==> src/rtl/vector_alu_unit.sv <==
// vector_alu_unit: multi-beat vector ALU, LANE_NUM element ALUs per beat with mask/tail/VV-VX-VI select.
// Define VECTOR_ALU_REDUCE_EN to add the red_sum vs2 sum reduction into element 0.
module vector_alu_unit #(
  parameter int LEN = 32,
  parameter int VECTOR_SIZE = 8,
  parameter int LANE_NUM = 2,
  parameter int ENTRY_INDEX_SIZE = 3
) (
  input  logic                          clk,
  input  logic                          rst_n,
  input  logic                          in_valid,
  output logic                          in_ready,
  input  logic [2:0]                    alu_signal,
  input  logic [1:0]                    vec_operand_type,
  input  logic                          red_sum,
  input  logic                          vm,
  input  logic [ENTRY_INDEX_SIZE:0]     vl,
  input  logic [VECTOR_SIZE*LEN-1:0]    vs1,
  input  logic [VECTOR_SIZE*LEN-1:0]    vs2,
  input  logic [VECTOR_SIZE*LEN-1:0]    vd_old,
  input  logic [VECTOR_SIZE-1:0]        mask,
  input  logic [LEN-1:0]                imm,
  input  logic [LEN-1:0]                rs,
  output logic                          out_valid,
  input  logic                          out_ready,
  output logic [VECTOR_SIZE*LEN-1:0]    result,
  output logic                          busy
);
  localparam int VW = ENTRY_INDEX_SIZE + 1;
  localparam int SW = $clog2(LEN);
  typedef enum logic [1:0] {IDLE, EXEC, DONE} state_t;
  state_t state, state_nx;
  logic [2:0] op_q;
  logic [1:0] opt_q;
  logic vm_q;
  logic [VW-1:0] vl_q, nb_q, beat, in_vl_c, in_nb;
  logic [VECTOR_SIZE*LEN-1:0] vs1_q, vs2_q;
  logic [VECTOR_SIZE-1:0] mask_q;
  logic [LEN-1:0] imm_q, rs_q;
  logic [ENTRY_INDEX_SIZE-1:0] lane_idx [LANE_NUM];
  logic [LEN-1:0] lane_a [LANE_NUM];
  logic [LEN-1:0] lane_val [LANE_NUM];
  logic [LANE_NUM-1:0] lane_act;
  assign in_vl_c = (vl > VW'(VECTOR_SIZE)) ? VW'(VECTOR_SIZE) : vl;
  assign in_nb = VW'((int'(in_vl_c) + LANE_NUM - 1) / LANE_NUM);
  assign in_ready = (state == IDLE);
  assign busy = (state != IDLE);
  assign out_valid = (state == DONE);
  for (genvar g = 0; g < LANE_NUM; g++) begin : g_lane
    logic [LEN-1:0] b;
    logic signed [LEN-1:0] sra;
    assign lane_idx[g] = ENTRY_INDEX_SIZE'(int'(beat) * LANE_NUM + g);
    assign lane_a[g] = vs2_q[lane_idx[g]*LEN +: LEN];
    assign b = (opt_q == 2'b01) ? rs_q : (opt_q == 2'b10) ? imm_q : vs1_q[lane_idx[g]*LEN +: LEN];
    assign sra = $signed(lane_a[g]) >>> b[SW-1:0];
    assign lane_act[g] = ({1'b0, lane_idx[g]} < vl_q) && (vm_q || mask_q[lane_idx[g]]);
    assign lane_val[g] = (op_q == 3'd0) ? lane_a[g] + b :
                         (op_q == 3'd1) ? lane_a[g] - b :
                         (op_q == 3'd2) ? lane_a[g] & b :
                         (op_q == 3'd3) ? lane_a[g] | b :
                         (op_q == 3'd4) ? lane_a[g] ^ b :
                         (op_q == 3'd5) ? lane_a[g] << b[SW-1:0] :
                         (op_q == 3'd6) ? lane_a[g] >> b[SW-1:0] : sra;
  end
`ifdef VECTOR_ALU_REDUCE_EN
  logic red_q;
  logic [LEN-1:0] red_add;
  always_comb begin
    red_add = '0;
    for (int l = 0; l < LANE_NUM; l++) red_add = red_add + (lane_act[l] ? lane_a[l] : '0);
  end
`else
  logic unused_red;
  assign unused_red = red_sum;
`endif
  always_comb begin
    state_nx = state;
    case (state)
      IDLE: state_nx = in_valid ? ((in_nb == '0) ? DONE : EXEC) : IDLE;
      EXEC: state_nx = (beat == nb_q - VW'(1)) ? DONE : EXEC;
      DONE: state_nx = out_ready ? IDLE : DONE;
      default: state_nx = IDLE;
    endcase
  end
  always_ff @(posedge clk or negedge rst_n)
    if (!rst_n) state <= IDLE;
    else state <= state_nx;
  // result doubles as the reduction accumulator (element 0) so DONE needs no final merge
  always_ff @(posedge clk or negedge rst_n) begin
    if (!rst_n) begin
      beat <= '0;
      result <= '0;
      op_q <= '0;
      opt_q <= '0;
      vm_q <= 1'b0;
      vl_q <= '0;
      nb_q <= '0;
      vs1_q <= '0;
      vs2_q <= '0;
      mask_q <= '0;
      imm_q <= '0;
      rs_q <= '0;
`ifdef VECTOR_ALU_REDUCE_EN
      red_q <= 1'b0;
`endif
    end else if (state == IDLE && in_valid) begin
      beat <= '0;
      result <= vd_old;
      op_q <= alu_signal;
      opt_q <= vec_operand_type;
      vm_q <= vm;
      vl_q <= in_vl_c;
      nb_q <= in_nb;
      vs1_q <= vs1;
      vs2_q <= vs2;
      mask_q <= mask;
      imm_q <= imm;
      rs_q <= rs;
`ifdef VECTOR_ALU_REDUCE_EN
      red_q <= red_sum;
      if (red_sum) result[LEN-1:0] <= vs1[LEN-1:0];
`endif
    end else if (state == EXEC) begin
      beat <= beat + VW'(1);
`ifdef VECTOR_ALU_REDUCE_EN
      if (red_q) result[LEN-1:0] <= result[LEN-1:0] + red_add;
      else
`endif
      for (int l = 0; l < LANE_NUM; l++)
        if (lane_act[l]) result[int'(lane_idx[l])*LEN +: LEN] <= lane_val[l];
    end
  end
endmodule
==> config.mk <==
export PLATFORM = ihp-sg13g2
export DESIGN_NAME = vector_alu_unit
export DESIGN_NICKNAME = d
export VERILOG_FILES = /design/src/rtl/vector_alu_unit.sv
export SDC_FILE = /design/constraint.sdc
export NUM_CORES = 2
export LEC_CHECK = 0
export ABC_AREA = 1
export BUFFER_PORTS_ARGS = -buffer_cell sg13g2_buf_4
export CAP_MARGIN = 5
export CORE_ASPECT_RATIO = 0.7
export CORE_MARGIN = 20
export CORE_UTILIZATION = 60
export CTS_CLUSTER_SIZE = 5
export DETAILED_ROUTE_END_ITERATION = 8
export HOLD_SLACK_MARGIN = 0.08
export PLACE_DENSITY = 0.95
export SETUP_SLACK_MARGIN = 0.3
export SLEW_MARGIN = 10
export SYNTH_ARGS = -nofsm -noshare
export SYNTH_HDL_FRONTEND = slang
export SYNTH_SLANG_ARGS = --single-unit
==> constraint.sdc <==
create_clock -name clk -period 11 [get_ports clk]
set_clock_uncertainty 0.2 [all_clocks]
set_input_delay 2.2 -clock clk [delete_from_list [all_inputs] [get_ports clk]]
set_output_delay 2.2 -clock clk [all_outputs]
set_load 0.01 [all_outputs]
==> impl_metrics.ini <==
[status]
status = finished with violations
violations = fanout limit

[floorplan]
nWellTaps = 0
io_pins = 1114
die_width_um = 521.2
core_area_um2 = 160000
die_area_um2 = 196400
die_h_um = 376.8
initial_core_util_pct = 60.78
row_count = 88

[synthesis]
seq_area_frac_synth_pct = 43.28
syn_nets = 7108
yosys_register_bits = 859
synth_cell_types = 39
syn_area_um2 = 97240
yosysWarnings = 1
synth_top_area_share_pct = 43.28
avgSynthCellArea_um2 = 15.55
synth_top_area_cell = dfrbpq_1
synth.area.top_cells = dfrbpq_1 43%, mux2_1 11%, nand2_1 7.2%
synthFlopType = dfrbpq_1
synth_cells = 6253

[setup_path]
path_buf_inv = 12
cp.required_ns = 11.07
critPathLaunchType = register
critPathKind = reg2reg
critPathMostFrequentCell = nand2_2
cpLargestDelayFamily = simple AND/OR/NAND/NOR gates
critical-path-slowest-cell = o21ai_1
worst_setup_path_end_kind = register
crit_arrival_ns = 7.18
path_max_fanout = 8
max_stage_delay_ns = 0.42

[run]
cap_violations = 0

[clock_tree]
clock_path_buffers = 4
cts.sinks = 859
cts_buffers = 221
cts_setup_buffers = 0
cts-resized-gates = 0
clk_latency_ns = 0.42
root_buffer = buf_16
clkTransAtPathRegs_ns = 0.02
cts_hold_buffers = 0
cts_max_level = 5
cts_tree = done

[timing]
slew_headroom_pct = 71.54
rsz0062_at_grt = no
worstMarginPinSlew_ns = 0.7137
finalSetupViolCount = 0
hold_violations = 0
period_share_pct = 64.64
slew_violations = 0
fin_setup_tns_ns = 0
period_needed_ns = 7.110
drv_fanout = 1
fmax_mhz = 140.6

[placement]
gp_congestion = 0.6912
portBuffers = 1112
dp_hpwl_mm = 273.3
placed_cells = 7579

[detailed_routing]
wl_metal3_mm = 154.7
drc = 0
firstDrtPassIters = 6
route.detailed.wl_per_inst_um = 45.86
viasPerCell = 7.776
routed_wl_mm = 358.3
vias = 60751
drt_iter0_drc = 7576
dr_wl_metal4_mm = 48.37
ant_nets = 0
metal2_length_mm = 145.0

[final_layout]
nets = 8657
instances_no_fill = 7813
drive_gt1_share_pct = 21.27
area_growth_pct = 25.90
utilization_pct = 76.52
diodes = 0

[hold_path]
hold_class = reg2reg

[global_routing]
overflow = 0
grt_usage_pct = 22.52
grt_pass1_vias = 56770
grt_pass1_wl_mm = 497.5
grt_start_max_net_pins = 17
antenna_found_initial = 0
-- layout by cell type, fill, tap and decap left out, types with 233 or more instances in the layout --
| cell | instances |
|---|---|
| a21oi_1 | 426 |
| a22oi_1 | 538 |
| buf_1 | 740 |
| buf_16 | 233 |
| buf_4 | 1112 |
| dfrbpq_1 | 859 |
| inv_1 | 316 |
| mux2_1 | 579 |
| nand2_1 | 969 |
| nand3_1 | 238 |
| nor2_1 | 399 |
| o21ai_1 | 644 |
-- sequential cells by signal, summed over array words and instances, names as in the netlist, 4 cells and up --
signal / count
mask_q: 8
vl_q: 4
vs1_q: 256
result: 256
rs_q: 32
beat: 4
vs2_q: 256
imm_q: 32
-- area by class of cell --
cell class | instances | area (um^2)
Multi-Input combinational cell | 4475 | 45850
Timing Repair Buffer | 1852 | 21510
Sequential cell | 859 | 42080
Clock buffer | 233 | 10570
Clock inverter | 1 | 5.443
Fill cell | 5823 | 37560
Inverter | 393 | 2411
-- worst reg2reg max path: cells and delay by family, from the launching register on --
| kind | cells | stage delay (ns) |
|---|---|---|
| compound gates | 4 | 0.79 |
| buf+inv | 12 | 2.80 |
| flops | 1 | 0.24 |
| simple gates | 42 | 2.97 |
-- cell families after synthesis --
kind of cell	synth area share (%)
AOI/OAI and AO/OA	17.62
xor gates and xnor gates	0.6868
buffers and inverters	9.578
DFF	43.28
muxes	10.83
and+or+nand+nor	18.01
-- cell usage after synthesis, types with 5 or more instances --
| cell type | instances |
|---|---|
| a21o_1 | 71 |
| buf_1 | 375 |
| nor2b_1 | 18 |
| dlygate4sd2_1 | 5 |
| buf_16 | 63 |
| a22oi_1 | 538 |
| nand2b_1 | 109 |
| nand3_1 | 238 |
| nand3b_1 | 9 |
| a21oi_2 | 16 |
| xnor2_1 | 43 |
| nand4_1 | 21 |
| and3_1 | 59 |
| buf_4 | 19 |
| buf_2 | 37 |
| and2_1 | 53 |
| nand2b_2 | 6 |
| inv_1 | 315 |
| a21oi_1 | 426 |
| nor2_1 | 399 |
| o21ai_1 | 644 |
| dfrbpq_1 | 859 |
| inv_2 | 65 |
| nand2_1 | 969 |
| nor2_2 | 59 |
| nand2_2 | 154 |
| mux2_1 | 579 |
| a221oi_1 | 31 |
| inv_4 | 6 |
| nor3_1 | 22 |
| inv_8 | 5 |
| buf_8 | 27 |
-- worst paths after layout --
check	cells past startpoint	to	slack [ns]	start
worst max register to register	58	result[191]	3.89	beat[0]
max in group asynchronous	12	vs1_q[79]	6.10	rst_n
worst max-delay path	58	result[191]	3.89	beat[0]
worst min register to register	2	result[211]	0.09	result[211]
worst min-delay path	2	result[211]	0.09	result[211]
min in group asynchronous	1	result[244]	1.80	rst_n
-- metal layers --
layer | global-route usage, % | vias to the layer above | share of wire, %
Metal1 | - | 25342 | -
Metal3 | 35.71 | 6150 | 43
Metal5 | 1.525 | - | 2.9
Metal2 | 49.74 | 28566 | 40
Metal4 | 4.700 | 693 | 13
-- metrics by stage --
| stage | instance area (um^2) | setup slack, ns | hold slack (ns) |
|---|---|---|---|
| 6_report | 122400 | 3.890 | 0.08814 |
| 5_1_grt | 122400 | 3.624 | 0.1040 |
| 4_1_cts | 122400 | 4.169 | 0.09066 |
| 3_5_place_dp | 111900 | 4.479 | 0.08351 |
| 3_3_place_gp | 111900 | 4.700 | 0.08080 |
| 2_1_floorplan | 97240 | 6.938 | 0.06905 |
Power is left out: the tool's default activity adds up to more than one toggle a clock period on the data nets, which glitch-free logic cannot reach.
